<file path="src/rtl/exc_collect_if.sv">
// Pipeline <-> exception collector bundle: ID/EXE flags in, CP0 request out.
// int_pending/status_ie exist only when EXC_INT_EN is defined.
interface exc_collect_if;
    logic        stall;
    logic        id_valid;
    logic [31:0] id_pc;
    logic        id_pc_misalign;
    logic        id_ri;
    logic        id_syscall;
    logic        id_break;
    logic        exe_overflow;
    logic        exe_adel;
    logic        exe_ades;
    logic [31:0] exe_addr;
    logic        eret;
    logic        exc_ack;
`ifdef EXC_INT_EN
    logic [5:0]  int_pending;
    logic        status_ie;
`endif
    logic        exc_req;
    logic [4:0]  exc_code;
    logic [31:0] exc_epc;
    logic [31:0] exc_badvaddr;
    logic        exc_bad_we;
    logic        exc_flush;
    logic        eret_req;
    logic [1:0]  exc_state;

    modport master (
`ifdef EXC_INT_EN
        output int_pending, output status_ie,
`endif
        output stall, output id_valid, output id_pc, output id_pc_misalign,
        output id_ri, output id_syscall, output id_break,
        output exe_overflow, output exe_adel, output exe_ades, output exe_addr,
        output eret, output exc_ack,
        input  exc_req, input exc_code, input exc_epc, input exc_badvaddr,
        input  exc_bad_we, input exc_flush, input eret_req, input exc_state
    );

    modport slave (
`ifdef EXC_INT_EN
        input  int_pending, input status_ie,
`endif
        input  stall, input id_valid, input id_pc, input id_pc_misalign,
        input  id_ri, input id_syscall, input id_break,
        input  exe_overflow, input exe_adel, input exe_ades, input exe_addr,
        input  eret, input exc_ack,
        output exc_req, output exc_code, output exc_epc, output exc_badvaddr,
        output exc_bad_we, output exc_flush, output eret_req, output exc_state
    );
endinterface

</file>
<file path="src/rtl/exc_collect.sv">
// Exception collection ahead of CP0: one-entry EXE slot, per-instruction priority, req/drain FSM.
// Define EXC_INT_EN to add the external-interrupt request path.
//   state | meaning
//   IDLE  | collecting; slot loads from ID, EXE resolves
//   REQ   | request held to CP0 until exc_ack, pipeline flushed
//   DRAIN | flush tail for FLUSH_CYCLES after ack, slot held empty
module exc_collect #(
    parameter int unsigned FLUSH_CYCLES = 2
) (
    input logic          clk,
    input logic          reset,
    exc_collect_if.slave bus
);
    localparam logic [4:0] EXC_INT  = 5'h00;
    localparam logic [4:0] EXC_ADEL = 5'h04;
    localparam logic [4:0] EXC_ADES = 5'h05;
    localparam logic [4:0] EXC_SYS  = 5'h08;
    localparam logic [4:0] EXC_BP   = 5'h09;
    localparam logic [4:0] EXC_RI   = 5'h0a;
    localparam logic [4:0] EXC_OV   = 5'h0c;

    typedef enum logic [1:0] {
        ST_IDLE  = 2'd0,
        ST_REQ   = 2'd1,
        ST_DRAIN = 2'd2
    } state_t;

    state_t      state_q, state_d;
    logic [3:0]  cnt_q, cnt_d;

    logic        slot_valid, slot_exc, slot_bad_we;
    logic [31:0] slot_pc, slot_badv;
    logic [4:0]  slot_code;

    logic        id_exc;
    logic [4:0]  id_code;
    logic [31:0] id_badv;

    logic        eval, res_exc, res_bad_we, int_hit, take, eret_fire;
    logic [4:0]  res_code;
    logic [31:0] res_badv;

    logic [4:0]  code_q;
    logic [31:0] epc_q, badv_q;
    logic        bad_we_q, eret_q;

    always_comb begin
        id_exc  = 1'b0;
        id_code = EXC_INT;
        id_badv = 32'd0;
        if (bus.id_pc_misalign) begin
            id_exc  = 1'b1;
            id_code = EXC_ADEL;
            id_badv = bus.id_pc;
        end else if (bus.id_ri) begin
            id_exc  = 1'b1;
            id_code = EXC_RI;
        end else if (bus.id_syscall) begin
            id_exc  = 1'b1;
            id_code = EXC_SYS;
        end else if (bus.id_break) begin
            id_exc  = 1'b1;
            id_code = EXC_BP;
        end
    end

    assign eval = slot_valid && !bus.stall && (state_q == ST_IDLE);

    // An exception carried from ID always outranks anything raised in EXE.
    always_comb begin
        res_exc    = 1'b0;
        res_code   = EXC_INT;
        res_badv   = 32'd0;
        res_bad_we = 1'b0;
        if (slot_exc) begin
            res_exc    = 1'b1;
            res_code   = slot_code;
            res_badv   = slot_badv;
            res_bad_we = slot_bad_we;
        end else if (bus.exe_overflow) begin
            res_exc  = 1'b1;
            res_code = EXC_OV;
        end else if (bus.exe_adel) begin
            res_exc    = 1'b1;
            res_code   = EXC_ADEL;
            res_badv   = bus.exe_addr;
            res_bad_we = 1'b1;
        end else if (bus.exe_ades) begin
            res_exc    = 1'b1;
            res_code   = EXC_ADES;
            res_badv   = bus.exe_addr;
            res_bad_we = 1'b1;
        end
    end

`ifdef EXC_INT_EN
    assign int_hit = eval && !res_exc && bus.status_ie && (|bus.int_pending);
`else
    assign int_hit = 1'b0;
`endif

    assign take      = (eval && res_exc) || int_hit;
    assign eret_fire = eval && bus.eret && !res_exc && !int_hit;

    always_comb begin
        state_d = state_q;
        cnt_d   = cnt_q;
        case (state_q)
            ST_IDLE: begin
                if (take) state_d = ST_REQ;
            end
            ST_REQ: begin
                if (bus.exc_ack) begin
                    state_d = ST_DRAIN;
                    cnt_d   = 4'(FLUSH_CYCLES);
                end
            end
            ST_DRAIN: begin
                if (cnt_q <= 4'd1) begin
                    state_d = ST_IDLE;
                    cnt_d   = 4'd0;
                end else begin
                    cnt_d = cnt_q - 4'd1;
                end
            end
            default: begin
                state_d = ST_IDLE;
                cnt_d   = 4'd0;
            end
        endcase
    end

    always_ff @(posedge clk or negedge reset) begin
        if (!reset) begin
            state_q <= ST_IDLE;
            cnt_q   <= 4'd0;
        end else begin
            state_q <= state_d;
            cnt_q   <= cnt_d;
        end
    end

    // Slot only advances while collecting; a taken exception or REQ/DRAIN empties it.
    always_ff @(posedge clk or negedge reset) begin
        if (!reset) begin
            slot_valid  <= 1'b0;
            slot_exc    <= 1'b0;
            slot_bad_we <= 1'b0;
            slot_pc     <= 32'd0;
            slot_badv   <= 32'd0;
            slot_code   <= EXC_INT;
        end else if ((state_q != ST_IDLE) || take) begin
            slot_valid  <= 1'b0;
            slot_exc    <= 1'b0;
            slot_bad_we <= 1'b0;
        end else if (!bus.stall) begin
            slot_valid  <= bus.id_valid;
            slot_exc    <= bus.id_valid && id_exc;
            slot_bad_we <= bus.id_valid && bus.id_pc_misalign;
            slot_pc     <= bus.id_pc;
            slot_badv   <= id_badv;
            slot_code   <= id_code;
        end
    end

    always_ff @(posedge clk or negedge reset) begin
        if (!reset) begin
            code_q   <= EXC_INT;
            epc_q    <= 32'd0;
            badv_q   <= 32'd0;
            bad_we_q <= 1'b0;
            eret_q   <= 1'b0;
        end else begin
            eret_q <= eret_fire;
            if (take) begin
                code_q   <= res_exc ? res_code   : EXC_INT;
                epc_q    <= slot_pc;
                badv_q   <= res_exc ? res_badv   : 32'd0;
                bad_we_q <= res_exc ? res_bad_we : 1'b0;
            end
        end
    end

    assign bus.exc_req      = (state_q == ST_REQ);
    assign bus.exc_flush    = (state_q != ST_IDLE);
    assign bus.exc_state    = state_q;
    assign bus.exc_code     = code_q;
    assign bus.exc_epc      = epc_q;
    assign bus.exc_badvaddr = badv_q;
    assign bus.exc_bad_we   = bad_we_q;
    assign bus.eret_req     = eret_q;
endmodule

</file>
<file path="src/flat_wrapper.sv">
// flat-port wrapper written by rule: the top's interface ports become plain ports
module exc_collect_flat 
#(
    parameter int unsigned FLUSH_CYCLES = 2
)
  (clk, reset, bus_stall, bus_id_valid, bus_id_pc, bus_id_pc_misalign, bus_id_ri, bus_id_syscall, bus_id_break, bus_exe_overflow, bus_exe_adel, bus_exe_ades, bus_exe_addr, bus_eret, bus_exc_ack, bus_exc_req, bus_exc_code, bus_exc_epc, bus_exc_badvaddr, bus_exc_bad_we, bus_exc_flush, bus_eret_req, bus_exc_state);
  exc_collect_if bus_i ();
  input logic clk;
  input logic reset;
  input wire logic [$bits(bus_i.stall)-1:0] bus_stall;
  input wire logic [$bits(bus_i.id_valid)-1:0] bus_id_valid;
  input wire logic [$bits(bus_i.id_pc)-1:0] bus_id_pc;
  input wire logic [$bits(bus_i.id_pc_misalign)-1:0] bus_id_pc_misalign;
  input wire logic [$bits(bus_i.id_ri)-1:0] bus_id_ri;
  input wire logic [$bits(bus_i.id_syscall)-1:0] bus_id_syscall;
  input wire logic [$bits(bus_i.id_break)-1:0] bus_id_break;
  input wire logic [$bits(bus_i.exe_overflow)-1:0] bus_exe_overflow;
  input wire logic [$bits(bus_i.exe_adel)-1:0] bus_exe_adel;
  input wire logic [$bits(bus_i.exe_ades)-1:0] bus_exe_ades;
  input wire logic [$bits(bus_i.exe_addr)-1:0] bus_exe_addr;
  input wire logic [$bits(bus_i.eret)-1:0] bus_eret;
  input wire logic [$bits(bus_i.exc_ack)-1:0] bus_exc_ack;
  output wire logic [$bits(bus_i.exc_req)-1:0] bus_exc_req;
  output wire logic [$bits(bus_i.exc_code)-1:0] bus_exc_code;
  output wire logic [$bits(bus_i.exc_epc)-1:0] bus_exc_epc;
  output wire logic [$bits(bus_i.exc_badvaddr)-1:0] bus_exc_badvaddr;
  output wire logic [$bits(bus_i.exc_bad_we)-1:0] bus_exc_bad_we;
  output wire logic [$bits(bus_i.exc_flush)-1:0] bus_exc_flush;
  output wire logic [$bits(bus_i.eret_req)-1:0] bus_eret_req;
  output wire logic [$bits(bus_i.exc_state)-1:0] bus_exc_state;
  assign bus_i.stall = bus_stall;
  assign bus_i.id_valid = bus_id_valid;
  assign bus_i.id_pc = bus_id_pc;
  assign bus_i.id_pc_misalign = bus_id_pc_misalign;
  assign bus_i.id_ri = bus_id_ri;
  assign bus_i.id_syscall = bus_id_syscall;
  assign bus_i.id_break = bus_id_break;
  assign bus_i.exe_overflow = bus_exe_overflow;
  assign bus_i.exe_adel = bus_exe_adel;
  assign bus_i.exe_ades = bus_exe_ades;
  assign bus_i.exe_addr = bus_exe_addr;
  assign bus_i.eret = bus_eret;
  assign bus_i.exc_ack = bus_exc_ack;
  assign bus_exc_req = bus_i.exc_req;
  assign bus_exc_code = bus_i.exc_code;
  assign bus_exc_epc = bus_i.exc_epc;
  assign bus_exc_badvaddr = bus_i.exc_badvaddr;
  assign bus_exc_bad_we = bus_i.exc_bad_we;
  assign bus_exc_flush = bus_i.exc_flush;
  assign bus_eret_req = bus_i.eret_req;
  assign bus_exc_state = bus_i.exc_state;
  exc_collect #(.FLUSH_CYCLES(FLUSH_CYCLES)) u_core (.clk(clk), .reset(reset), .bus(bus_i));
endmodule
</file>
<file path="config.mk">
export PLATFORM = ihp-sg13g2
export DESIGN_NAME = exc_collect_flat
export DESIGN_NICKNAME = d
export VERILOG_FILES = /design/src/rtl/exc_collect_if.sv /design/src/rtl/exc_collect.sv /design/src/flat_wrapper.sv
export SDC_FILE = /design/constraint.sdc
export NUM_CORES = 1
export LEC_CHECK = 0
export BUFFER_PORTS_ARGS = -buffer_cell sg13g2_buf_2
export CAP_MARGIN = 20
export CORE_MARGIN = 20
export CORE_UTILIZATION = 57
export CTS_CLUSTER_SIZE = 7
export DETAILED_ROUTE_END_ITERATION = 10
export PLACE_DENSITY = 0.85
export RECOVER_POWER = 100
export SYNTH_ARGS = -nofsm -noshare
export SYNTH_HDL_FRONTEND = slang
export SYNTH_SLANG_ARGS = --single-unit
</file>
<file path="constraint.sdc">
create_clock -name clk -period 2.8 [get_ports clk]
set_input_delay 0 -clock clk [delete_from_list [all_inputs] [get_ports clk]]
set_output_delay 0 -clock clk [all_outputs]
set_load 0.03 [all_outputs]
</file>
Word-level counts from Yosys, hierarchy flattened
Cells that the tools add are included.

storage, ports and cells
  ROM bits = 0
  word-level logic and storage cells = 78
  bits of input ports = 77
  memories = 0
  bits in registers = 149
  latch bits = 0
  RAM bits = 0

cells by class
  equality and inequality tests = 6
  divide/modulo/power cells = 0
  multipliers = 0
  magnitude comparators = 1
  shift-type cells = 0
  $add $sub $neg = 1
  reductions and logical operators = 15
  mux-type cells = 39
  bitwise operators = 3

operators by type and width
  cell                 count
  $mux 32              6
  $mux 5               7
  $mux 1               17
  $mux 4               3
  $pmux 4 s3           1
  $logic_and 1x1->1    7
  $mux 2               3
  $pmux 2 s3           1
  $le 4x1->1 const B   1
  $ne 2x1->1 const B   2
  $ne 2x2->1 const B   2
  $reduce_and 2->1     2
  $sub 4x1->4 const B  1
  $mux 3               1
  $not 1->1            3
  $reduce_and 3->1     1
  $eq 2x1->1 const B   1
  $eq 2x2->1 const B   1
  $logic_not 1->1      2
  $logic_not 2->1      1
  $reduce_bool 2->1    1
  $logic_or 1x1->1     1

Logic depth before layout (Yosys ltp)
Gate-level depths: netlist (run 1).

  word-level depth = 8
  depth in mapped cells = 7
  depth with buffers taken out = 3

Least setup slack after synthesis (run 1)
OpenSTA, ideal clock, no wires.

  path kind = register to register
  start point = register u_core.state_q[0] (netlist: u_core.bus.exc_state[0])
  end point = register u_core.slot_badv[0]
  clock period less this slack = 1.150 ns
  data required time = 2.678 ns
  stages on the path, launching flop included = 8
  data arrival time = 1.028 ns
  library setup time = 0.122 ns
  setup slack = 1.650 ns
  buffers on the path = 4
  cell sequence = dfrbpq_1 -> buf_16 -> or3_1 -> a21oi_2 -> buf_8 -> buf_16 -> buf_16 -> mux2_1

on the way
  word-level cells in the longest chain between the ends = 6
  elaborated cells between the ends (all ways) = 7

RTL lines
  element                              line                text
  start: declaration                   exc_collect.sv:28   state_t state_q, state_d;
  start signal: assignment             exc_collect.sv:138  state_q <= state_d;
  $logic_not 2->1                      exc_collect.sv:67   assign eval = slot_valid && !bus.stall && (state_q == ST_IDLE);
  $logic_and 1x1->1                    exc_collect.sv:67
  $logic_and 1x1->1                    exc_collect.sv:102  assign take = (eval && res_exc) || int_hit;
  $logic_or 1x1->1 *                   exc_collect.sv:152  end else if ((state_q != ST_IDLE) || take) begin
  $not 1->1 (no source line) *         -
  $reduce_and 2->1 (no source line) *  -
  end signal: assignment               exc_collect.sv:161  slot_badv <= id_badv;
  end: declaration                     exc_collect.sv:32   logic [31:0] slot_pc, slot_badv;

Every way passes the cells marked *; elsewhere a longest branch is shown, timed or not.
A chain may end at the register's enable or synchronous reset.

Worst setup path in the final report (run 1)
  start point = register u_core.state_q[1] (netlist: u_core.bus.exc_state[1])
  end point = register u_core.epc_q[16] (netlist: u_core.bus.exc_epc[16])

on the way
  word-level cells in the longest chain between the ends = 3

RTL lines
  element                 line                text
  $logic_not 2->1         exc_collect.sv:67
  $logic_and 1x1->1       exc_collect.sv:67
  $logic_and 1x1->1       exc_collect.sv:102
  end signal: assignment  exc_collect.sv:177  epc_q <= slot_pc;
  end: declaration        exc_collect.sv:44   logic [31:0] epc_q, badv_q;

No other way between the ends.

==> impl_metrics.tcl, run 1 <==
set metrics [dict create \
    die_area_mm2 0.0341 \
    num_rows 37 \
    drv_fanout 1 \
    die_w_um 185 \
    finalHoldViolCount 0 \
    cts_tree "done" \
    rsz0062_at_grt "no" \
    slew_headroom_pct 86.0 \
    synth_area_mm2 0.0119 \
    synth_cell_types 28 \
    outcome "complete, but fails checks" \
    maxSlewViolCount 0 \
    routabilityCongestion 0.538 \
    r2r_start "u_core.bus.exc_state[1]" \
    clk_pin_slew_ps 30 \
    drive_gt1_share_pct 15.5 \
    grt_pass1_wl_mm 38.1 \
    ys.warnings.count 1 \
    cts.sinks 147 \
    dr.pass1.iters 4 \
    cts_root_buf "buf_8" \
    antenna_found_initial 0 \
    worstMarginPinSlew_ps 350 \
    setup_tns_ps 0 \
    holdWs_ps 190 \
    crit_arrival_ps 1900 \
    r2r-end "u_core.bus.exc_epc[16]" \
    path_max_fanout 8 \
    violations "max-fanout violations" \
    yosysSeqAreaShare_pct 60.3 \
    cp-endpoint "u_core.bus.exc_epc[16]" \
    timing.critical_path.mode_cell "buf_1" \
    area.growth.synth_to_final_pct 32.6 \
    busiest_layer "Metal2" \
    drv_cap 0 \
    antenna_left 0 \
    r2r_setup_slack_ps 1140 \
    slowest_delay_ps 310 \
    min_period_over_period_pct 59.2 \
    crit_start "u_core.bus.exc_state[1]" \
    fin_nets 864 \
    startpoint_type "flop" \
    metal2_usage_pct 26.8 \
    peakVddDrop_mv 6.35 \
    port_buffers 150 \
    taps 0 \
    critical_path.cell_chain "nor3_1 -> nand3_1 -> buf_1 -> buf_1 -> buf_1 -> mux2_1" \
    grt_pass1_vias 5116 \
    drc_errors 0 \
    dp_hpwl_mm 17.4 \
    setup_viol 0 \
    fin_skew_ps 6.57 \
    endpoint_kind "flop" \
    grt-ovfl-total 0 \
    drt_iter0_markers 286 \
    nFillCells 727 \
    fin_crit_ps 1660 \
    use_metal3_pct 14.5 \
    hp-class "in2reg" \
    grtUsagemetal4_pct 0.159 \
    cts_buffer_depth 3 \
    power_density_mw_per_mm2 591 \
    start_util_pct 59.1 \
    top_level_ports 152 \
    synth_cells 476 \
    wirelength_mm 25.2 \
    htreeDepth 5 \
    fmax_ghz 0.604 \
    num_vias 4719 \
    avgSynthCellArea_um2 25.1 \
    power_uw 9350 \
    coreArea_mm2 0.0202 \
    rr_worst_depth 6 \
    cts-resized-gates 0 \
    wl_per_cell_um 31.6 \
    grt_usage_pct 9.98 \
    power_leakage_uw 0.433 \
    syn-num-nets 553 \
    crit_required_ps 3040 \
    clk_latency_ps 360 \
    synth-main-ff-cell "dfrbpq_1" \
    antenna_cells 0 \
    crit_slowest_cell "nand3_1" \
    worstSetupPathType "reg2reg" \
    cts_buffers 49 \
    finalCoreUtilization_pct 78.3 \
    grt_max_degree 17 \
    ys_seq_elements 147 \
    viasPerCell 5.91 \
    die_h_um 185 \
]
==> through the flow <==
step / worst slack (ps) / instance area, µm² / instances
after global routing: 1020 / 15800 / 798
after detailed placement: 1310 / 13100 / 654
final: 1140 / 15800 / 798
after global placement: 1390 / 13100 / 654
after floorplan: 1650 / 11900 / 476
after CTS: 1280 / 16000 / 798
==> cell type report <==
cell class	instances	area (µm²)	share of cell area (%)
clock buffer	49	1500	9.51
clock inverter	13	70.8	0.447
inverter	9	49.0	0.310
multi-input combinational	288	4000	25.3
sequential	147	7200	45.5
tie	1	7.26	0.0459
timing repair buffer	291	2990	18.9
==> layout by cell type, fill, tap and decap left out, drive strengths merged, types with 2 or more instances in the layout <==
cell and n:
o21ai 9, and3 2, nand3b 2, dlygate4sd3 82, or2 3, a21oi 5, mux2 136, nand3 5
nor2 8, a21o 33, or4 2, nor3 4, nor2b 3, and2 66, buf 258, nor4 5
dfrbpq 147, inv 22, a22oi 2
==> worst max-delay path, delay by kind of cell (launching register included) <==
family	cells	cell delay [ps]
buf+inv	3	600
flops	1	220
mux	1	180
simple gates	2	540
==> registers in the layout, indices dropped and copies added (netlist names) <==
register,cells
u_core.slot_code,4
u_core.bus.exc_epc,32
u_core.slot_pc,32
u_core.bus.eret_req,1
u_core.bus.exc_code,4
u_core.slot_valid,1
u_core.slot_exc,1
u_core.bus.exc_state,2
u_core.slot_badv,32
u_core.cnt_q,4
u_core.bus.exc_badvaddr,32
u_core.bus.exc_bad_we,1
u_core.slot_bad_we,1
==> power by group <==
group          internal [µW]  switching, µW
clock                   1710            738
combinational           1150           1230
sequential              4170            357
==> worst min path at each step <==
| stage | startpoint | to | slack (ps) | depth (start not counted) |
|---|---|---|---|---|
| floorplan | bus_exc_ack | u_core.bus.exc_state[0] | 80 | 1 |
| global placement | bus_exc_ack | u_core.bus.exc_state[0] | 170 | 2 |
| detailed placement | bus_exc_ack | u_core.bus.exc_state[0] | 170 | 2 |
| CTS | bus_exc_ack | u_core.bus.exc_state[0] | 160 | 3 |
| global route | bus_exc_ack | u_core.bus.exc_state[0] | 190 | 3 |
| finish | bus_exc_ack | u_core.bus.exc_state[0] | 190 | 3 |
==> cells in the mapped netlist, types with 2 or more instances <==
cell type / instances / area (µm²)
nor3_1: 3 / 27.2
or2_1: 3 / 27.2
and3_1: 2 / 25.4
mux2_1: 136 / 2470
a21oi_1: 4 / 36.3
inv_1: 9 / 49.0
nand3_1: 5 / 45.4
nor4_1: 5 / 54.4
dfrbpq_1: 147 / 7200
nor2b_1: 3 / 27.2
a21o_1: 33 / 419
and2_1: 66 / 599
nor2_1: 7 / 50.8
a22oi_1: 2 / 21.7
buf_1: 11 / 79.8
nand3b_1: 2 / 25.4
o21ai_1: 9 / 81.6
or4_1: 2 / 29.0
buf_16: 6 / 272
buf_8: 13 / 307
==> timing repair <==
action | CTS | global route
endpoints found under the hold margin | 112 | 0
setup buffers | 0 | 0
hold buffers | 82 | 0
==> logic make-up (layout without fill, tap and decap cells) <==
family / count (synthesis) / after routing / share of synthesized area [%]
flops: 147 / 147 / 60.3
other cells: 1 / 1 / 0.0608
compound gates: 49 / 49 / 4.80
mux: 136 / 136 / 20.7
simple gates: 103 / 103 / 8.10
buf+inv: 40 / 362 / 6.01
==> layer usage <==
layer / up-vias / routed length [µm]
Metal5: - / 0
Metal4: 0 / 561
Metal3: 112 / 10200
Metal2: 2195 / 14400
Metal1: 2412 / -
Note: power is estimated with default switching activity, not from simulation.
==> run 2: changes to the inputs <==
CORE_UTILIZATION = 49   (was 57)
PLACE_DENSITY = 0.78   (was 0.85)
clock period = 1.5 ns   (was 2.8 ns; I/O delays follow)
==> run 2 against run 1 <==
The flow still finishes with violations (max-fanout violations). Cell area rose by 0.39%. Critical path type unchanged. First-iteration DRC count fell by 24%. Combinational power rose by 85%. Sequential share of layout area decreased by 0.18 points. Worst setup slack lost 1000 ps. Non-clock buffer count grew 8. Highest routed layer unchanged. Count of clock-buffer cells in the layout did not move. Total power rose by 86%. Critical endpoint is now u_core.slot_bad_we. Utilization decreased by 11 points. Worst hold slack worse by 170 ps. Maximum frequency is 22% higher. Largest cell class unchanged. Critical path depth shrank 1.
==> impl_metrics.tcl, run 2 (same netlist as run 1, synthesis figures left out) <==
set metrics [dict create \
    r2r_setup_slack_ps 150 \
    place_area_mm2 0.0131 \
    crit_start "u_core.slot_exc" \
    power_uw 17400 \
    cts.sinks 147 \
    viasPerCell 5.71 \
    worstSetupPathType "reg2reg" \
    r2r_start "u_core.slot_exc" \
    die_w_um 196 \
    num_rows 40 \
    fin_nets 872 \
    grt_pass1_wl_mm 37.4 \
    drt_iter0_markers 216 \
    slew_headroom_pct 87.2 \
    routabilityCongestion 0.553 \
    drv_cap 0 \
    port_buffers 150 \
    final_cell_mix "dfrbpq_1 (147), buf_1 (141), mux2_1 (136), dlygate4sd3_1 (80), buf_2 (78)" \
    num_vias 4600 \
    endpoint_kind "flop" \
    hold_start "bus_exe_overflow" \
    cts_tree "done" \
    die_h_um 196 \
    crit_required_ps 1730 \
    grt_pass1_vias 5115 \
    hp-class "in2reg" \
    violations "max-fanout violations" \
    dr_wl_metal4_um 369 \
    drc_errors 0 \
    finalHoldViolCount 0 \
    fin_skew_ps 5.86 \
    rsz0062_at_grt "no" \
    fin_crit_ps 1350 \
    min_period_over_period_pct 90.2 \
    die_area_mm2 0.0384 \
    slowest_delay_ps 430 \
    critPathBufInv 2 \
    antenna_cells 0 \
    path_delay_family "buffers and inverters" \
    area.growth.synth_to_final_pct 33.1 \
    drv_fanout 1 \
    taps 0 \
    startpoint_type "flop" \
    fmax_ghz 0.739 \
    grt-ovfl-total 0 \
    cts_buffer_depth 3 \
    wirelength_mm 24.2 \
    dr_wl_metal3_mm 10.2 \
    maxSlewViolCount 0 \
    power_leakage_uw 0.627 \
    clk_pin_slew_ps 20 \
    final_common_cell "dfrbpq_1" \
    start_util_pct 50.7 \
    power_density_mw_per_mm2 1100 \
    top_level_ports 152 \
    wl_per_cell_um 30.1 \
    dr.pass1.iters 4 \
    htreeDepth 5 \
    coreArea_mm2 0.0235 \
    cts_buffers 49 \
    finalCoreUtilization_pct 67.5 \
    grt_max_degree 17 \
    wl_metal2_mm 13.7 \
    crit_slowest_cell "dlygate4sd3_1" \
    outcome "complete, but fails checks" \
    antenna_left 0 \
    setup_tns_ps 0 \
    final_cell_area_mm2 0.0159 \
    dp_hpwl_mm 18.0 \
    crit_arrival_ps 1580 \
    peakVddDrop_mv 17.9 \
    postCtsSetupBuffers 0 \
    grt_usage_pct 8.51 \
    critical_path.cell_chain "buf_1 -> nor4_2 -> dlygate4sd3_1 -> nor2_1 -> o21ai_1" \
    path_max_fanout 7 \
    antenna_found_initial 0 \
    clk_latency_ps 370 \
    cts_root_buf "buf_8" \
    worstMarginPinSlew_ps 321 \
    drive_gt1_share_pct 16.0 \
    setup_viol 0 \
]
run 2: worst paths after layout:
check	endpoint	depth (start not counted)
min	u_core.bus.exc_code[0]	4
min reg2reg	u_core.cnt_q[3]	1
max reg2reg	u_core.slot_bad_we	5
max	u_core.slot_bad_we	5
max in group asynchronous	u_core.bus.exc_epc[4]	4
min in group asynchronous	u_core.slot_pc[24]	2
run 2: layout make-up:
cell class | count | area (µm²)
Clock buffer | 49 | 1500
Clock inverter | 13 | 70.8
Fill cell | 1033 | 7640
Inverter | 9 | 49.0
Multi-Input combinational cell | 288 | 4010
Sequential cell | 147 | 7200
Tie cell | 1 | 7.26
Timing Repair Buffer | 299 | 3040
run 2: metal layers:
metal,GRT usage [%],up-vias,part of all wire (%)
Metal1,-,2416,-
Metal2,22.0,2115,57
Metal3,12.9,69,42
Metal4,0.184,0,1.5
Metal5,0,-,0
run 2: metrics by stage:
step                cells  hold slack, ps  setup slack (ps)
floorplan             476            81.3               350
global placement      664             170               251
detailed placement    664             174               198
CTS                   806           0.958              88.7
global route          806            15.0              63.8
finish                806            17.7               148
run 2: repair_timing:
item	4_1_cts	5_1_grt
hold buffers	80	0
gates resized for setup	0	1
hold endpoints to repair	109	0
endpoints found under the setup margin	0	3
run 2: power by group:
group	internal (µW)	switching (µW)	total (µW)
Sequential	7780	647	8430
Combinational	2160	2240	4400
Clock	3180	1370	4560
run 2: worst min-delay path, cell delays in order:
cell and delay (ps):
buf_2 100, nor2_1 60, nor4_1 100, nor4_1 80
==> run 3: changes to the inputs <==
CELL_PAD_IN_SITES_DETAIL_PLACEMENT = 2   (was default)
CELL_PAD_IN_SITES_GLOBAL_PLACEMENT = 2   (was default)
CORE_UTILIZATION = 36   (was 49)
PLACE_DENSITY = default   (was 0.78)
PLACE_DENSITY_LB_ADDON = 0.1   (was default)
RECOVER_POWER = default   (was 100)
==> run 3 against run 2 <==
The flow still finishes with violations (max-fanout violations). Utilization down 17 points. First-iteration DRC count down 42%. Count of clock-buffer cells in the layout unchanged. Flip-flop and latch count unchanged.
==> impl_metrics.tcl, run 3 (same netlist as run 1, synthesis figures left out) <==
set metrics [dict create \
    crit_start "u_core.bus.exc_state[1]" \
    worstMarginPinSlew_ps 265 \
    slowest_delay_ps 400 \
    cts.sinks 147 \
    critPathBufInv 2 \
    slew_headroom_pct 89.5 \
    peakVddDrop_mv 16.3 \
    dp_hpwl_mm 20.1 \
    grt_pass1_wl_mm 40.7 \
    power_uw 17800 \
    p_clk_share_pct 25.8 \
    grt_usage_pct 7.37 \
    path_max_fanout 8 \
    drv_cap 0 \
    clk_pin_slew_ps 30 \
    cts_buffer_depth 3 \
    rr_worst_depth 5 \
    r2r_start "u_core.bus.exc_state[1]" \
    switching_share_pct 24.6 \
    drv_fanout 1 \
    wl_metal2_mm 14.9 \
    place_area_mm2 0.0132 \
    comb_power_share_pct 26.8 \
    die_w_um 222 \
    power_density_mw_per_mm2 1100 \
    fin_crit_ps 1430 \
    taps 0 \
    dr_wl_metal4_um 42 \
    fmax_ghz 0.700 \
    num_rows 47 \
    critical_path.cell_chain "nor3_2 -> nand3_1 -> dlygate4sd3_1 -> o21ai_1 -> dlygate4sd3_1" \
    setup_tns_ps 0 \
    antenna_cells 0 \
    stdcell_count 810 \
    die_area_mm2 0.0493 \
    htreeDepth 5 \
    wirelength_mm 27.0 \
    grt-ovfl-total 0 \
    worstSetupPathType "reg2reg" \
    cts_root_buf "buf_8" \
    wl_per_cell_um 33.4 \
    final_cell_mix "buf_2 (161), dfrbpq_1 (147), mux2_1 (136), dlygate4sd3_1 (82), and2_1 (66)" \
    coreArea_mm2 0.0322 \
    power_leakage_uw 1.14 \
    port_buffers 150 \
    drc_errors 0 \
    clk_latency_ps 370 \
    viasPerCell 5.66 \
    dr.pass1.iters 4 \
    dp.cells 665 \
    rsz0062_at_grt "no" \
    min_period_over_period_pct 95.2 \
    path_depth 5 \
    cts_buffers 49 \
    num_vias 4582 \
    p_switching_uw 4370 \
    holdPathStages 3 \
    routabilityCongestion 0.530 \
    start_util_pct 37.0 \
    antenna_left 0 \
    grt_pass1_vias 5467 \
    seqPwrFrac_pct 47.5 \
    grt_max_degree 17 \
    hold_start "bus_exc_ack" \
    crit_slowest_cell "dlygate4sd3_1" \
    p_int_uw 13400 \
    holdWs_ps 174 \
    startpoint_type "flop" \
    hp-class "in2reg" \
    crit_required_ps 1750 \
    endpoint_kind "flop" \
    crit_arrival_ps 1680 \
    drive_gt1_share_pct 26.9 \
    maxSlewViolCount 0 \
    area.growth.synth_to_final_pct 35.2 \
    path_delay_family "buffers and inverters" \
    timing.critical_path.mode_cell "dlygate4sd3_1" \
    final_cell_area_mm2 0.0161 \
    die_h_um 222 \
    violations "max-fanout violations" \
    drt_iter0_markers 126 \
    finalHoldViolCount 0 \
    fin_skew_ps 5.95 \
    fin_nets 876 \
    dr_wl_metal3_mm 12.1 \
    outcome "complete, but fails checks" \
    setup_viol 0 \
    antenna_found_initial 0 \
    cts_tree "done" \
    final_common_cell "buf_2" \
    top_level_ports 152 \
]
## run 3: power by group through the flow
| stage | Clock, µW | Sequential (µW) | Combinational [µW] |
|---|---|---|---|
| 6_report | 4580 | 8430 | 4750 |
| 5_1_grt | 4830 | 8600 | 5140 |
| 4_1_cts | 4640 | 8460 | 4830 |
| 3_5_place_dp | 0 | 8480 | 4650 |
| 3_3_place_gp | 0 | 8450 | 4530 |
| 2_1_floorplan | 0 | 9080 | 2840 |
## run 3: what timing repair did
item	4_1_cts	5_1_grt
hold buffers	82	0
setup buffers	0	1
resized for setup	0	0
setup endpoints to repair	0	1
hold endpoints to repair	112	0
## run 3: path summary, 6_finish.rpt
path / to / slack (ps)
max in group asynchronous: u_core.slot_pc[14] / 640
worst max register to register: u_core.slot_bad_we / 70
min in group asynchronous: u_core.bus.exc_epc[27] / 340
worst max-delay path: u_core.slot_bad_we / 70
worst min register to register: u_core.cnt_q[3] / 280
worst min-delay path: u_core.bus.exc_state[0] / 170
## run 3: per-stage QoR
step | setup WS (ps) | util [%]
final | 71.7 | 50.1
after global routing | 8.44 | 50.1
after CTS | 12.1 | 50.0
after detailed placement | 148 | 41.0
after global placement | 201 | 41.0
after floorplan | 350 | -
## run 3: layer usage
metal	track usage, %	share of wire (%)	vias up
Metal2	18.4	55	2135
Metal4	0	0.16	0
Metal3	11.7	45	10
Metal5	0	0	-
Metal1	-	-	2437
## run 3: worst register-to-register path, delay by kind of cell, from the launching register on
kind | cells | stage delay (ps)
and+or+nand+nor | 2 | 200
DFF | 1 | 240
AOI/OAI and AO/OA | 1 | 90
buffers and inverters | 2 | 780
## run 3: layout make-up
class	instances	area, µm²
tie	1	7.26
timing repair buffer	303	3300
inverter	9	49.0
clock inverter	13	70.8
clock buffer	49	1500
multi-input combinational	288	4010
fill	1841	16100
sequential	147	7200
